### config.mk
export PLATFORM = asap7
export DESIGN_NAME = rgb_pwm
export DESIGN_NICKNAME = d
export VERILOG_FILES = /design/src/rtl/rgb_pkg.sv /design/src/rtl/pwm_timebase.sv /design/src/rtl/rgb_pwm.sv
export SDC_FILE = /design/constraint.sdc
export NUM_CORES = 1
export LEC_CHECK = 0
export ABC_AREA = 1
export BUFFER_PORTS_ARGS = -buffer_cell BUFx3_ASAP7_75t_R
export CORE_MARGIN = 2
export CORE_UTILIZATION = 45
export CORNER = TC
export CTS_CLUSTER_SIZE = 24
export DETAILED_ROUTE_END_ITERATION = 8
export GPL_TIMING_DRIVEN = 1
export PLACE_DENSITY_LB_ADDON = 0.05
export SLEW_MARGIN = 20
export SYNTH_ARGS = -nofsm -noshare
export SYNTH_HDL_FRONTEND = slang
export SYNTH_HIERARCHICAL = 1
export SYNTH_MINIMUM_KEEP_SIZE = 0
export SYNTH_SLANG_ARGS = --single-unit
### constraint.sdc
# times in ps, capacitances in fF
create_clock -name clk_100mhz -period 400 [get_ports clk_100mhz]
set_clock_uncertainty 20 [all_clocks]
set_input_delay 80 -clock clk_100mhz [delete_from_list [all_inputs] [get_ports clk_100mhz]]
set_output_delay 80 -clock clk_100mhz [all_outputs]
set_load 10 [all_outputs]
### src/rtl/rgb_pkg.sv
// Shared constants and types for the RGB LED PWM driver.
package rgb_pkg;
  localparam int PWM_BITS_DEF = 8;
  localparam int PRESCALE_DEF = 390;

  localparam int CH_R = 0;
  localparam int CH_G = 1;
  localparam int CH_B = 2;

  typedef enum logic [1:0] {
    ST_STEADY = 2'd0,
    ST_UP     = 2'd1,
    ST_DOWN   = 2'd2
  } brth_state_e;
endpackage

### src/rtl/pwm_timebase.sv
// Prescaler plus PWM period counter; period_start marks the wrapping tick.
module pwm_timebase #(
  parameter int PWM_BITS = 8,
  parameter int PRESCALE = 390
) (
  input  logic                clk_100mhz,
  input  logic                rst_n,
  output logic                tick_o,
  output logic                period_start_o,
  output logic [PWM_BITS-1:0] pwm_cnt_o
);
  localparam int PW = (PRESCALE > 1) ? $clog2(PRESCALE) : 1;
  localparam logic [PW-1:0]       PS_LAST  = PW'(PRESCALE - 1);
  localparam logic [PW-1:0]       PS_ONE   = PW'(1);
  localparam logic [PWM_BITS-1:0] CNT_LAST = '1;
  localparam logic [PWM_BITS-1:0] CNT_ONE  = PWM_BITS'(1);

  logic [PW-1:0]       presc_q, presc_d;
  logic [PWM_BITS-1:0] cnt_q, cnt_d;

  assign tick_o         = (presc_q == PS_LAST);
  assign period_start_o = tick_o && (cnt_q == CNT_LAST);
  assign pwm_cnt_o      = cnt_q;

  always_comb begin
    presc_d = tick_o ? '0 : presc_q + PS_ONE;
    cnt_d   = tick_o ? cnt_q + CNT_ONE : cnt_q;
  end

  always_ff @(posedge clk_100mhz) begin
    if (!rst_n) begin
      presc_q <= '0;
      cnt_q   <= '0;
    end else begin
      presc_q <= presc_d;
      cnt_q   <= cnt_d;
    end
  end
endmodule

### src/rtl/rgb_pwm.sv
// RGB LED PWM driver with shadow/active double buffering and period-aligned transfer.
// Optional breathing mode is built when RGB_PWM_BREATHE_EN is defined.
module rgb_pwm
  import rgb_pkg::*;
#(
  parameter int PWM_BITS = PWM_BITS_DEF,
  parameter int PRESCALE = PRESCALE_DEF
) (
  input  logic                clk_100mhz,
  input  logic                rst_n,
  input  logic [2:0]          color_in,
  input  logic [PWM_BITS-1:0] level_in,
  input  logic                load,
  input  logic                enable,
  input  logic                breathe,
  output logic [2:0]          rgb_out,
  output logic                pending,
  output logic                load_ack
);
  logic                unused_tick;
  logic                period_start;
  logic [PWM_BITS-1:0] pwm_cnt;
  logic [PWM_BITS-1:0] eff_level;

  logic [2:0]          shadow_color_q, shadow_color_d;
  logic [PWM_BITS-1:0] shadow_level_q, shadow_level_d;
  logic [2:0]          active_color_q, active_color_d;
  logic [PWM_BITS-1:0] active_level_q, active_level_d;
  logic                pending_q, pending_d;
  logic                load_ack_q, load_ack_d;
  logic [2:0]          rgb_q, rgb_d;
  logic                xfer, in_duty;

  pwm_timebase #(.PWM_BITS(PWM_BITS), .PRESCALE(PRESCALE)) u_tb (
    .clk_100mhz     (clk_100mhz),
    .rst_n          (rst_n),
    .tick_o         (unused_tick),
    .period_start_o (period_start),
    .pwm_cnt_o      (pwm_cnt)
  );

  // A load on the boundary cycle defers the transfer a full period so the shadow is never torn.
  assign xfer    = period_start && pending_q && !load;
  assign in_duty = (pwm_cnt < eff_level);

  always_comb begin
    shadow_color_d = load ? color_in : shadow_color_q;
    shadow_level_d = load ? level_in : shadow_level_q;
    pending_d      = load | (pending_q & ~xfer);
    active_color_d = xfer ? shadow_color_q : active_color_q;
    active_level_d = xfer ? shadow_level_q : active_level_q;
    load_ack_d     = xfer;
    rgb_d          = '0;
    rgb_d[CH_R]    = enable & active_color_q[CH_R] & in_duty;
    rgb_d[CH_G]    = enable & active_color_q[CH_G] & in_duty;
    rgb_d[CH_B]    = enable & active_color_q[CH_B] & in_duty;
  end

  always_ff @(posedge clk_100mhz) begin
    if (!rst_n) begin
      shadow_color_q <= '0;
      shadow_level_q <= '0;
      active_color_q <= '0;
      active_level_q <= '0;
      pending_q      <= 1'b0;
      load_ack_q     <= 1'b0;
      rgb_q          <= '0;
    end else begin
      shadow_color_q <= shadow_color_d;
      shadow_level_q <= shadow_level_d;
      active_color_q <= active_color_d;
      active_level_q <= active_level_d;
      pending_q      <= pending_d;
      load_ack_q     <= load_ack_d;
      rgb_q          <= rgb_d;
    end
  end

`ifdef RGB_PWM_BREATHE_EN
  localparam logic [PWM_BITS-1:0] LVL_ONE = PWM_BITS'(1);

  brth_state_e         state_q, state_d;
  logic [PWM_BITS-1:0] brth_q, brth_d;

  assign eff_level = (state_q == ST_STEADY) ? active_level_q : brth_q;

  // Ramp turns around on reaching either end; a zero target parks at 0.
  always_comb begin
    state_d = state_q;
    brth_d  = brth_q;
    if (period_start) begin
      case (state_q)
        ST_STEADY: if (breathe) begin
          state_d = ST_UP;
          brth_d  = '0;
        end
        ST_UP: if (!breathe) state_d = ST_STEADY;
        else if (brth_q >= active_level_q) begin
          brth_d  = active_level_q;
          state_d = ST_DOWN;
        end else begin
          brth_d = brth_q + LVL_ONE;
          if (brth_d == active_level_q) state_d = ST_DOWN;
        end
        ST_DOWN: if (!breathe) state_d = ST_STEADY;
        else if (brth_q == '0) state_d = ST_UP;
        else begin
          brth_d = brth_q - LVL_ONE;
          if (brth_d == '0) state_d = ST_UP;
        end
        default: state_d = ST_STEADY;
      endcase
    end
  end

  always_ff @(posedge clk_100mhz) begin
    if (!rst_n) begin
      state_q <= ST_STEADY;
      brth_q  <= '0;
    end else begin
      state_q <= state_d;
      brth_q  <= brth_d;
    end
  end
`else
  logic unused_breathe;
  assign unused_breathe = breathe;
  assign eff_level      = active_level_q;
`endif

  assign rgb_out  = rgb_q;
  assign pending  = pending_q;
  assign load_ack = load_ack_q;
endmodule

==> results.py, run 1 <==
metrics = {
    "floorplanning": {
        "dieHeight_um": 12.59,
        "start_util": 0.4649,
        "die_w_um": 12.59,
        "dieArea_um2": 158.5,
        "core-area_um2": 71.41,
        "ios": 21,
        "fp-row-count": 31,
    },
    "placed_design": {
        "io_buffers": 19,
        "hpwl_um": 373.4,
        "gp_congestion": 0.5382,
    },
    "cells_and_area": {
        "n_fill_cell": 404,
        "synthToLayoutAreaGrowth_pct": 10.45,
        "nNetsFinal": 278,
        "regArea_um2": 12.83,
        "drive_gt1_frac": 0.2852,
        "multi_input_area_um2": 18.06,
        "n_antenna_cell": 0,
    },
    "timing": {
        "relSlewSlack": 0.6424,
        "tns_ps": 0,
        "clock.fmax_mhz": 2839,
        "setup_viol": 0,
        "slew_viol_final": 0,
        "period_needed_ps": 352.2,
        "hold-worst-slack_ps": 23.97,
        "worst_pin_slew_ps": 114.4,
        "hold_viol": 0,
        "rsz0062_at_grt": "no",
        "fin_crit_sh": 0.8805,
    },
    "yosys": {
        "synthFlopType": "DFFHQNx1",
        "synth_nets": 259,
        "synthCells": 243,
        "synth_top_area_share": 0.3865,
        "yosysTopAreaCell": "DFFHQNx1",
        "ys_top_cells_by_area": "DFFHQNx1, AOI21x1, NAND2x1, NOR2x1, OAI21x1",
        "syn_area_um2": 33.20,
        "synth-async-reset-ratio": 0,
        "ys_ff_latch": 44,
        "syn_area_per_cell_um2": 0.1366,
        "ys_warn_count": 33,
        "yosysSeqAreaShare": 0.3865,
        "synth_cell_types": 30,
    },
    "setup_path": {
        "r2r-start": "u_tb/presc_q[2]",
        "crit_path_end_kind": "register",
        "cp_data_required_time_ps": 421,
        "reg2reg_to": "active_color_q[2]",
        "worstSetupStartpointType": "register",
        "rr_worst_depth": 10,
        "crit_arrival_ps": 373,
        "reg2reg_setup_slack_ps": 48,
        "criticalPathCategory": "register to register",
        "crit_fanout": 13,
    },
    "clock_network": {
        "htree_levels": 2,
        "insertion_delay_ps": 58,
        "ctsHoldBuffers": 0,
        "cts_buffers": 5,
        "cts_tree": "built",
        "cts_setup_buffers": 0,
        "cts-root-buf": "BUFx2",
        "cts_sinks": 44,
        "cts_resized": 0,
        "clk_pin_slew_ps": 46,
        "clock_path_buffers": 2,
    },
    "global_route": {
        "gr-total-overflow": 0,
        "grt_pass1_vias": 1733,
        "grt_pass1_wl_um": 829,
        "grt_max_degree": 24,
        "grtUsageTotal": 0.03927,
    },
    "detailed_routing": {
        "wl_m3_um": 206,
        "via_per_inst": 5.862,
        "drc": 0,
        "drtPass1Iterations": 3,
        "totalWireLength_um": 490,
        "ant_nets": 0,
        "drt_iter0_markers": 30,
        "wl_per_cell_um": 1.508,
        "m2_length_um": 235,
        "wl_m4_um": 31,
        "vias": 1905,
    },
    "min_path": {
        "hp-start": "level_in[6]",
        "holdPathStages": 2,
        "hold_path_end": "shadow_level_q[6]",
        "hold_path.class": "input port to register",
    },
    "outcome": {
        "status": "finished, final reports clean",
    },
    "power": {
        "p_per_area_nw_per_um2": 6362,
        "combPwrFrac": 0.076,
        "pwr-share-seq": 0.579,
        "power_switching_share": 0.2483,
        "p_int_w": 0.0001753,
        "vdd.ir_drop.worst_v": 0.001694,
        "clkPwrFrac": 0.345,
        "p_leak_nw": 32.33,
        "p_sw_w": 0.00005793,
    },
    "job": {
        "drv_cap": 0,
    },
}
==> power groups by stage <==
stage                clock, W  combinational, W  sequential [W]
finish              0.0000805         0.0000178        0.000135
global placement            0         0.0000178        0.000141
floorplan                   0         0.0000137        0.000140
CTS                 0.0000822         0.0000179        0.000135
global route        0.0000855         0.0000188        0.000135
detailed placement          0         0.0000179        0.000141
==> worst max path at each step <==
stage	from	end	slack, ps	cells after the start
after global placement	u_tb/presc_q[2]	active_color_q[1]	55	10
after global routing	u_tb/presc_q[2]	active_color_q[2]	29	10
after detailed placement	u_tb/presc_q[2]	active_color_q[2]	53	10
after CTS	u_tb/presc_q[2]	active_color_q[2]	47	10
after floorplan	u_tb/presc_q[4]	active_color_q[0]	86	11
final	u_tb/presc_q[2]	active_color_q[2]	48	10
==> synth_stat cells (2+ instances only) <==
cell type  count
BUFx2          4
NAND2x2        3
OAI21x1       13
AND3x1         2
AND2x2         2
INVx1         19
NOR2x1        25
NAND3x1        2
NAND2x1       32
NOR2x2         5
XNOR2x2        4
AOI21x1       28
AO21x1        13
INVx2          6
OR2x2          2
OR3x1          5
NOR3x2         2
BUFx6f         2
DFFHQNx1      44
XOR2x2         7
AND4x1         3
OA211x2       12
==> stage by stage <==
step	instances	area, µm²	total power [W]	utilization	setup WS, ps
floorplan	243	33.20	0.0001542	-	86.36
CTS	325	36.67	0.0002352	0.5135	46.65
finish	325	36.67	0.0002333	0.5135	47.82
global placement	317	35.79	0.0001587	0.5012	54.57
detailed placement	317	35.79	0.0001588	0.5012	52.57
global route	325	36.67	0.0002395	0.5135	29.31
==> per-layer routing <==
layer	part of all wire	track usage	up-vias
M7	0	0	-
M6	0	0	0
M5	0.033	0.01433	0
M4	0.063	0.01888	13
M3	0.42	0.06493	48
M2	0.48	0.09537	1016
M1	-	-	828
==> critical path: stages (launching register included) <==
cell,delay [ps]
DFFHQNx1,69
INVx1,25
AND3x1,37
NAND2x2,19
NOR2x1,12
AND3x1,31
NAND2x2,14
NOR2x2,32
INVx3,31
AO21x1,32
AOI21x1,13
==> cell usage in the layout (no fill, tap or decap), drive strengths merged <==
cell    instances
INV            28
BUF            27
AOI21          28
NOR2           30
XOR2            7
OR3             5
OA211          12
AND3            3
NAND3           2
OR2             2
DFFHQN         44
OAI21          13
NAND2          35
AND4            3
NOR3            3
OAI22           1
XNOR2           4
AO21           13
AND2            3
==> flip-flops by register name (all words and copies together) (netlist names) <==
name,count
u_tb/pwm_cnt_o,8
pending,1
u_tb/presc_q,9
active_color_q,3
active_level_q,8
shadow_level_q,8
load_ack,1
shadow_color_q,3
rgb_out,3
==> cell type report <==
type / count / share of cell area
Clock inverter: 1 / 0.002783
Sequential cell: 44 / 0.3499
Tap cell: 62 / 0.04930
Clock buffer: 7 / 0.02107
Inverter: 27 / 0.03658
Multi-Input combinational cell: 164 / 0.4926
Timing Repair Buffer: 20 / 0.04771
==> kinds of logic after synthesis <==
logic type	after synthesis	synth area share
AOI/OAI and AO/OA	67	0.2249
xor gates and xnor gates	11	0.05314
buffers and inverters	35	0.06939
DFF	44	0.3865
and+or+nand+nor	86	0.2661
No activity file was read; power rests on OpenSTA's default activity.
==> run 2: changes to the inputs <==
--- a/config.mk
+++ b/config.mk
@@ -14,3 +14,2 @@
 export DETAILED_ROUTE_END_ITERATION = 8
-export GPL_TIMING_DRIVEN = 1
 export PLACE_DENSITY_LB_ADDON = 0.05
==> constraint.sdc (replaced) <==
# times in ps, capacitances in fF
create_clock -name clk_100mhz -period 380 [get_ports clk_100mhz]
set_clock_uncertainty 20 [all_clocks]
set_input_delay 38 -clock clk_100mhz [delete_from_list [all_inputs] [get_ports clk_100mhz]]
set_output_delay 38 -clock clk_100mhz [all_outputs]
set_load 10 [all_outputs]
==> results.py, run 2 (same netlist as run 1, synthesis figures left out) <==
metrics = {
    "setup_path": {
        "criticalPathCategory": "register to register",
        "cpPeakStageDelay_ps": 68,
        "r2r-start": "u_tb/presc_q[2]",
        "reg2reg_to": "active_color_q[0]",
        "cp_data_required_time_ps": 401,
        "crit_path_end_kind": "register",
        "rr_worst_depth": 10,
        "crit_fanout": 13,
        "cpMaxStageDelayCell": "DFFHQNx1",
        "worstSetupStartpointType": "register",
        "path_cells": "INVx1 > AND3x1 > NAND2x2 > NOR2x1 > AND3x1 > NAND2x2 > NOR2x2 > INVx3 > AO21x1 > AOI21x1",
        "crit_arrival_ps": 372,
        "reg2reg_setup_slack_ps": 29,
    },
    "placed_design": {
        "gp_congestion": 0.5397,
        "hpwl_um": 376.6,
        "io_buffers": 19,
        "place_area_um2": 35.88,
        "post-place-cells": 318,
    },
    "cells_and_area": {
        "final_cells": 350,
        "final_common_cell": "DFFHQNx1",
        "nNetsFinal": 304,
        "n_antenna_cell": 0,
        "final_area_um2": 38.71,
        "n_fill_cell": 367,
        "drive_gt1_frac": 0.3472,
        "layout_common_cells": "DFFHQNx1, NAND2x1, BUFx2",
        "fin_util": 0.5421,
        "largest_reg_flops": 9,
        "synthToLayoutAreaGrowth_pct": 16.60,
        "top_register": "u_tb/presc_q",
    },
    "min_path": {
        "hold_path_end": "rgb_out[2]",
        "hold_path.class": "input port to register",
        "hp-start": "enable",
        "holdPathStages": 5,
    },
    "floorplanning": {
        "die_w_um": 12.59,
        "start_util": 0.4649,
        "ios": 21,
        "core-area_um2": 71.41,
        "dieArea_um2": 158.5,
        "fp-row-count": 31,
        "dieHeight_um": 12.59,
    },
    "timing": {
        "rsz0062_at_grt": "no",
        "fin_crit_sh": 0.9228,
        "hold_viol": 0,
        "setup_viol": 0,
        "relSlewSlack": 0.6406,
        "worst_pin_slew_ps": 115.0,
        "tns_ps": 0,
        "period_needed_ps": 350.7,
        "slew_viol_final": 0,
        "clock.fmax_mhz": 2852,
    },
    "clock_network": {
        "cts-root-buf": "BUFx2",
        "htree_levels": 2,
        "cts_resized": 0,
        "insertion_delay_ps": 56,
        "cts_tree": "built",
        "clock_path_buffers": 2,
        "cts_buffers": 5,
        "clk_pin_slew_ps": 42,
        "cts_sinks": 44,
    },
    "detailed_routing": {
        "drt_iter0_markers": 14,
        "vias": 2024,
        "totalWireLength_um": 521,
        "ant_nets": 0,
        "wl_per_cell_um": 1.489,
        "drc": 0,
        "via_per_inst": 5.783,
        "drtPass1Iterations": 3,
    },
    "power": {
        "vdd.ir_drop.worst_v": 0.001606,
        "p_leak_nw": 34.52,
        "p_per_area_nw_per_um2": 6741,
        "power.total_w": 0.0002610,
    },
    "global_route": {
        "grt_pass1_vias": 1794,
        "grtUsageTotal": 0.03959,
        "gr-total-overflow": 0,
        "grt_max_degree": 24,
        "grt_pass1_wl_um": 832,
    },
    "job": {
        "drv_cap": 0,
    },
    "outcome": {
        "status": "finished, final reports clean",
    },
}
-- run 2: cell types whose count changed in the layout (fill, tap and decap cells not counted) --
cell	change
INVx5	-1
BUFx24	+1
BUFx10	-1
BUFx2	+25
BUFx3	+1
-- run 2: layout make-up --
| class | instances | area, µm² | area share |
|---|---|---|---|
| Sequential cell | 44 | 12.83 | 0.3315 |
| Inverter | 27 | 1.341 | 0.03465 |
| Multi-Input combinational cell | 164 | 18.06 | 0.4667 |
| Tap cell | 62 | 1.808 | 0.04670 |
| Timing Repair Buffer | 46 | 3.660 | 0.09454 |
| Clock buffer | 7 | 1.006 | 0.02599 |
-- run 2: power breakdown --
group          switching [W]  total (W)  internal (W)
clock              0.0000452  0.0000957     0.0000505
sequential        0.00000314   0.000142      0.000139
combinational      0.0000114  0.0000232     0.0000118
total              0.0000598   0.000261      0.000201
-- run 2: through the flow --
stage	worst slack (ps)	hold slack (ps)
floorplan	66.36	20.77
global placement	34.23	34.86
detailed placement	33.16	35.27
CTS	29.79	0.5991
global route	16.82	3.555
finish	29.35	6.584
-- run 2: how the worst max path moves through the flow --
| stage | endpoint | slack, ps | start |
|---|---|---|---|
| 6_report | active_color_q[0] | 29 | u_tb/presc_q[2] |
| 2_1_floorplan | active_color_q[0] | 66 | u_tb/presc_q[4] |
| 3_3_place_gp | active_color_q[1] | 34 | u_tb/presc_q[2] |
| 5_1_grt | active_color_q[2] | 17 | u_tb/presc_q[2] |
| 3_5_place_dp | active_color_q[2] | 33 | u_tb/presc_q[2] |
| 4_1_cts | active_color_q[2] | 30 | u_tb/presc_q[2] |
-- run 2: critical path, delay by kind of cell, from the launching register on --
family                 cells  cell delay (ps)
AND/OR/NAND/NOR            6              145
AO/OA/AOI/OAI              2               46
flip-flops                 1               68
buffers and inverters      2               55
-- run 2: per-layer routing --
metal | wire length [µm] | up-vias | GRT usage
M4 | 30 | 13 | 0.01815
M1 | - | 880 | -
M5 | 18 | 0 | 0.01307
M2 | 244 | 1084 | 0.09364
M6 | 0 | 0 | 0
M7 | 0 | - | 0
M3 | 227 | 47 | 0.06942
-- run 2: repair_timing --
action,CTS,global route
hold endpoints to repair,19,11
hold buffers,14,11
setup buffers,0,0
endpoints found under the setup margin,0,0
==> run 3: changes to the inputs <==
--- a/config.mk
+++ b/config.mk
@@ -10,3 +10,3 @@
 export CORE_MARGIN = 2
-export CORE_UTILIZATION = 45
+export CORE_UTILIZATION = 40
 export CORNER = TC
==> constraint.sdc (replaced) <==
# times in ps, capacitances in fF
create_clock -name clk_100mhz -period 380 [get_ports clk_100mhz]
set_clock_uncertainty 20 [all_clocks]
set_input_delay 19 -clock clk_100mhz [delete_from_list [all_inputs] [get_ports clk_100mhz]]
set_output_delay 19 -clock clk_100mhz [all_outputs]
set_load 10 [all_outputs]
==> results.py, run 3 (same netlist as run 1, synthesis figures left out) <==
metrics = {
    "setup_path": {
        "crit_path_end_kind": "register",
        "cp_data_required_time_ps": 402,
        "crit_arrival_ps": 363,
        "r2r-start": "u_tb/presc_q[2]",
        "cpPeakStageDelay_ps": 68,
        "worstSetupStartpointType": "register",
        "cpMaxStageDelayCell": "DFFHQNx1",
        "crit_fanout": 13,
        "reg2reg_setup_slack_ps": 40,
        "path_cells": "INVx1 > AND3x1 > NAND2x2 > NOR2x1 > AND3x1 > NAND2x2 > NOR2x2 > INVx3 > BUFx3 > AOI21x1",
        "reg2reg_to": "active_level_q[3]",
        "criticalPathCategory": "register to register",
        "critical_path_buf_inv_count": 3,
        "critPathTopFamily": "simple AND/OR/NAND/NOR gates",
        "rr_worst_depth": 10,
    },
    "detailed_routing": {
        "drc": 0,
        "via_per_inst": 5.555,
        "vias": 2061,
        "wl_per_cell_um": 1.445,
        "drtPass1Iterations": 4,
        "totalWireLength_um": 536,
        "drt_iter0_markers": 34,
        "ant_nets": 0,
    },
    "clock_network": {
        "clock_path_buffers": 2,
        "cts-root-buf": "BUFx2",
        "cts_buffers": 5,
        "cts_tree": "built",
        "htree_levels": 2,
        "cts_sinks": 44,
        "cts_setup_buffers": 0,
        "cts_resized": 0,
        "clk_pin_slew_ps": 43,
        "insertion_delay_ps": 57,
    },
    "floorplanning": {
        "dieArea_um2": 171.9,
        "core-area_um2": 80.35,
        "ios": 21,
        "fp-row-count": 33,
        "start_util": 0.4132,
        "die_w_um": 13.11,
        "dieHeight_um": 13.11,
    },
    "timing": {
        "relSlewSlack": 0.6425,
        "clock.fmax_mhz": 2939,
        "hold-worst-slack_ps": 5.027,
        "setup_viol": 0,
        "hold_viol": 0,
        "slew_viol_final": 0,
        "rsz0062_at_grt": "no",
        "fin_crit_sh": 0.8955,
        "period_needed_ps": 340.3,
        "worst_pin_slew_ps": 114.4,
        "tns_ps": 0,
    },
    "global_route": {
        "grt_max_degree": 24,
        "grtUsageTotal": 0.03923,
        "grt_pass1_vias": 2012,
        "grt_pass1_wl_um": 909,
        "gr-total-overflow": 0,
    },
    "placed_design": {
        "io_buffers": 19,
        "gp_congestion": 0.5317,
        "hpwl_um": 384.6,
    },
    "cells_and_area": {
        "synthToLayoutAreaGrowth_pct": 19.45,
        "largest_reg_flops": 9,
        "drive_gt1_frac": 0.3836,
        "nNetsFinal": 320,
        "final_common_cell": "BUFx2",
        "layout_common_cells": "BUFx2, DFFHQNx1, NAND2x1",
        "n_antenna_cell": 0,
        "top_register": "u_tb/presc_q",
    },
    "min_path": {
        "holdPathStages": 6,
        "hold_path_end": "rgb_out[2]",
        "hold_path.class": "input port to register",
        "hp-start": "enable",
    },
    "power": {
        "p_leak_nw": 35.28,
        "power.total_w": 0.0002373,
        "p_per_area_nw_per_um2": 5983,
        "vdd.ir_drop.worst_v": 0.001842,
    },
    "job": {
        "drv_cap": 0,
    },
    "outcome": {
        "status": "finished, final reports clean",
    },
}
## run 3: cell types whose count changed in the layout (fill, tap and decap cells not counted), sizes merged
cell and change:
INV +2, BUF +15
## run 3: repair_timing
item                       CTS  global route
setup endpoints to repair    0             0
hold endpoints to repair    24             0
hold buffers                40             0
## run 3: final cells by class
| type | count | area (µm²) |
|---|---|---|
| inverter | 27 | 1.341 |
| fill | 467 | 40.69 |
| sequential | 44 | 12.83 |
| tap | 66 | 1.925 |
| multi-input combinational | 164 | 18.06 |
| clock buffer | 6 | 0.4811 |
| timing repair buffer | 62 | 4.841 |
| clock inverter | 2 | 0.1750 |
## run 3: metrics by stage
| stage | area [µm²] | std cells | setup WS (ps) | util |
|---|---|---|---|---|
| after floorplan | 33.20 | 243 | 66.36 | - |
| after global placement | 36.09 | 323 | 42.79 | 0.4491 |
| after detailed placement | 36.09 | 323 | 41.79 | 0.4491 |
| after CTS | 39.66 | 371 | 37.19 | 0.4936 |
| after global routing | 39.66 | 371 | 24.84 | 0.4936 |
| final | 39.66 | 371 | 39.71 | 0.4936 |
## run 3: worst max path at each step
| stage | start | endpoint | slack (ps) | cells past startpoint |
|---|---|---|---|---|
| after floorplan | u_tb/presc_q[4] | active_color_q[0] | 66 | 11 |
| after global routing | u_tb/presc_q[2] | active_level_q[6] | 25 | 10 |
| final | u_tb/presc_q[2] | active_level_q[3] | 40 | 10 |
| after global placement | u_tb/presc_q[2] | active_level_q[3] | 43 | 10 |
| after CTS | u_tb/presc_q[2] | active_level_q[3] | 37 | 10 |
| after detailed placement | u_tb/presc_q[2] | active_level_q[3] | 42 | 10 |
## run 3: tightest hold or removal path: cells and delay by family
kind          cells  cell delay (ps)
buf+inv           4               57
simple gates      2               26
## run 3: layer usage
metal | vias to the layer above | GRT usage | wire length (µm) | part of all wire
M1 | 912 | - | - | -
M2 | 1078 | 0.09135 | 254 | 0.47
M3 | 53 | 0.07366 | 243 | 0.45
M4 | 18 | 0.01484 | 25 | 0.047
M5 | 0 | 0.01129 | 13 | 0.024
M6 | 0 | 0 | 0 | 0
M7 | - | 0 | 0 | 0
## run 3: power by group
group,switching (W),internal [W],total (W)
Sequential,0.00000318,0.000139,0.000142
Clock,0.0000477,0.0000211,0.0000688
Combinational,0.0000122,0.0000142,0.0000264
Total,0.0000631,0.000174,0.000237
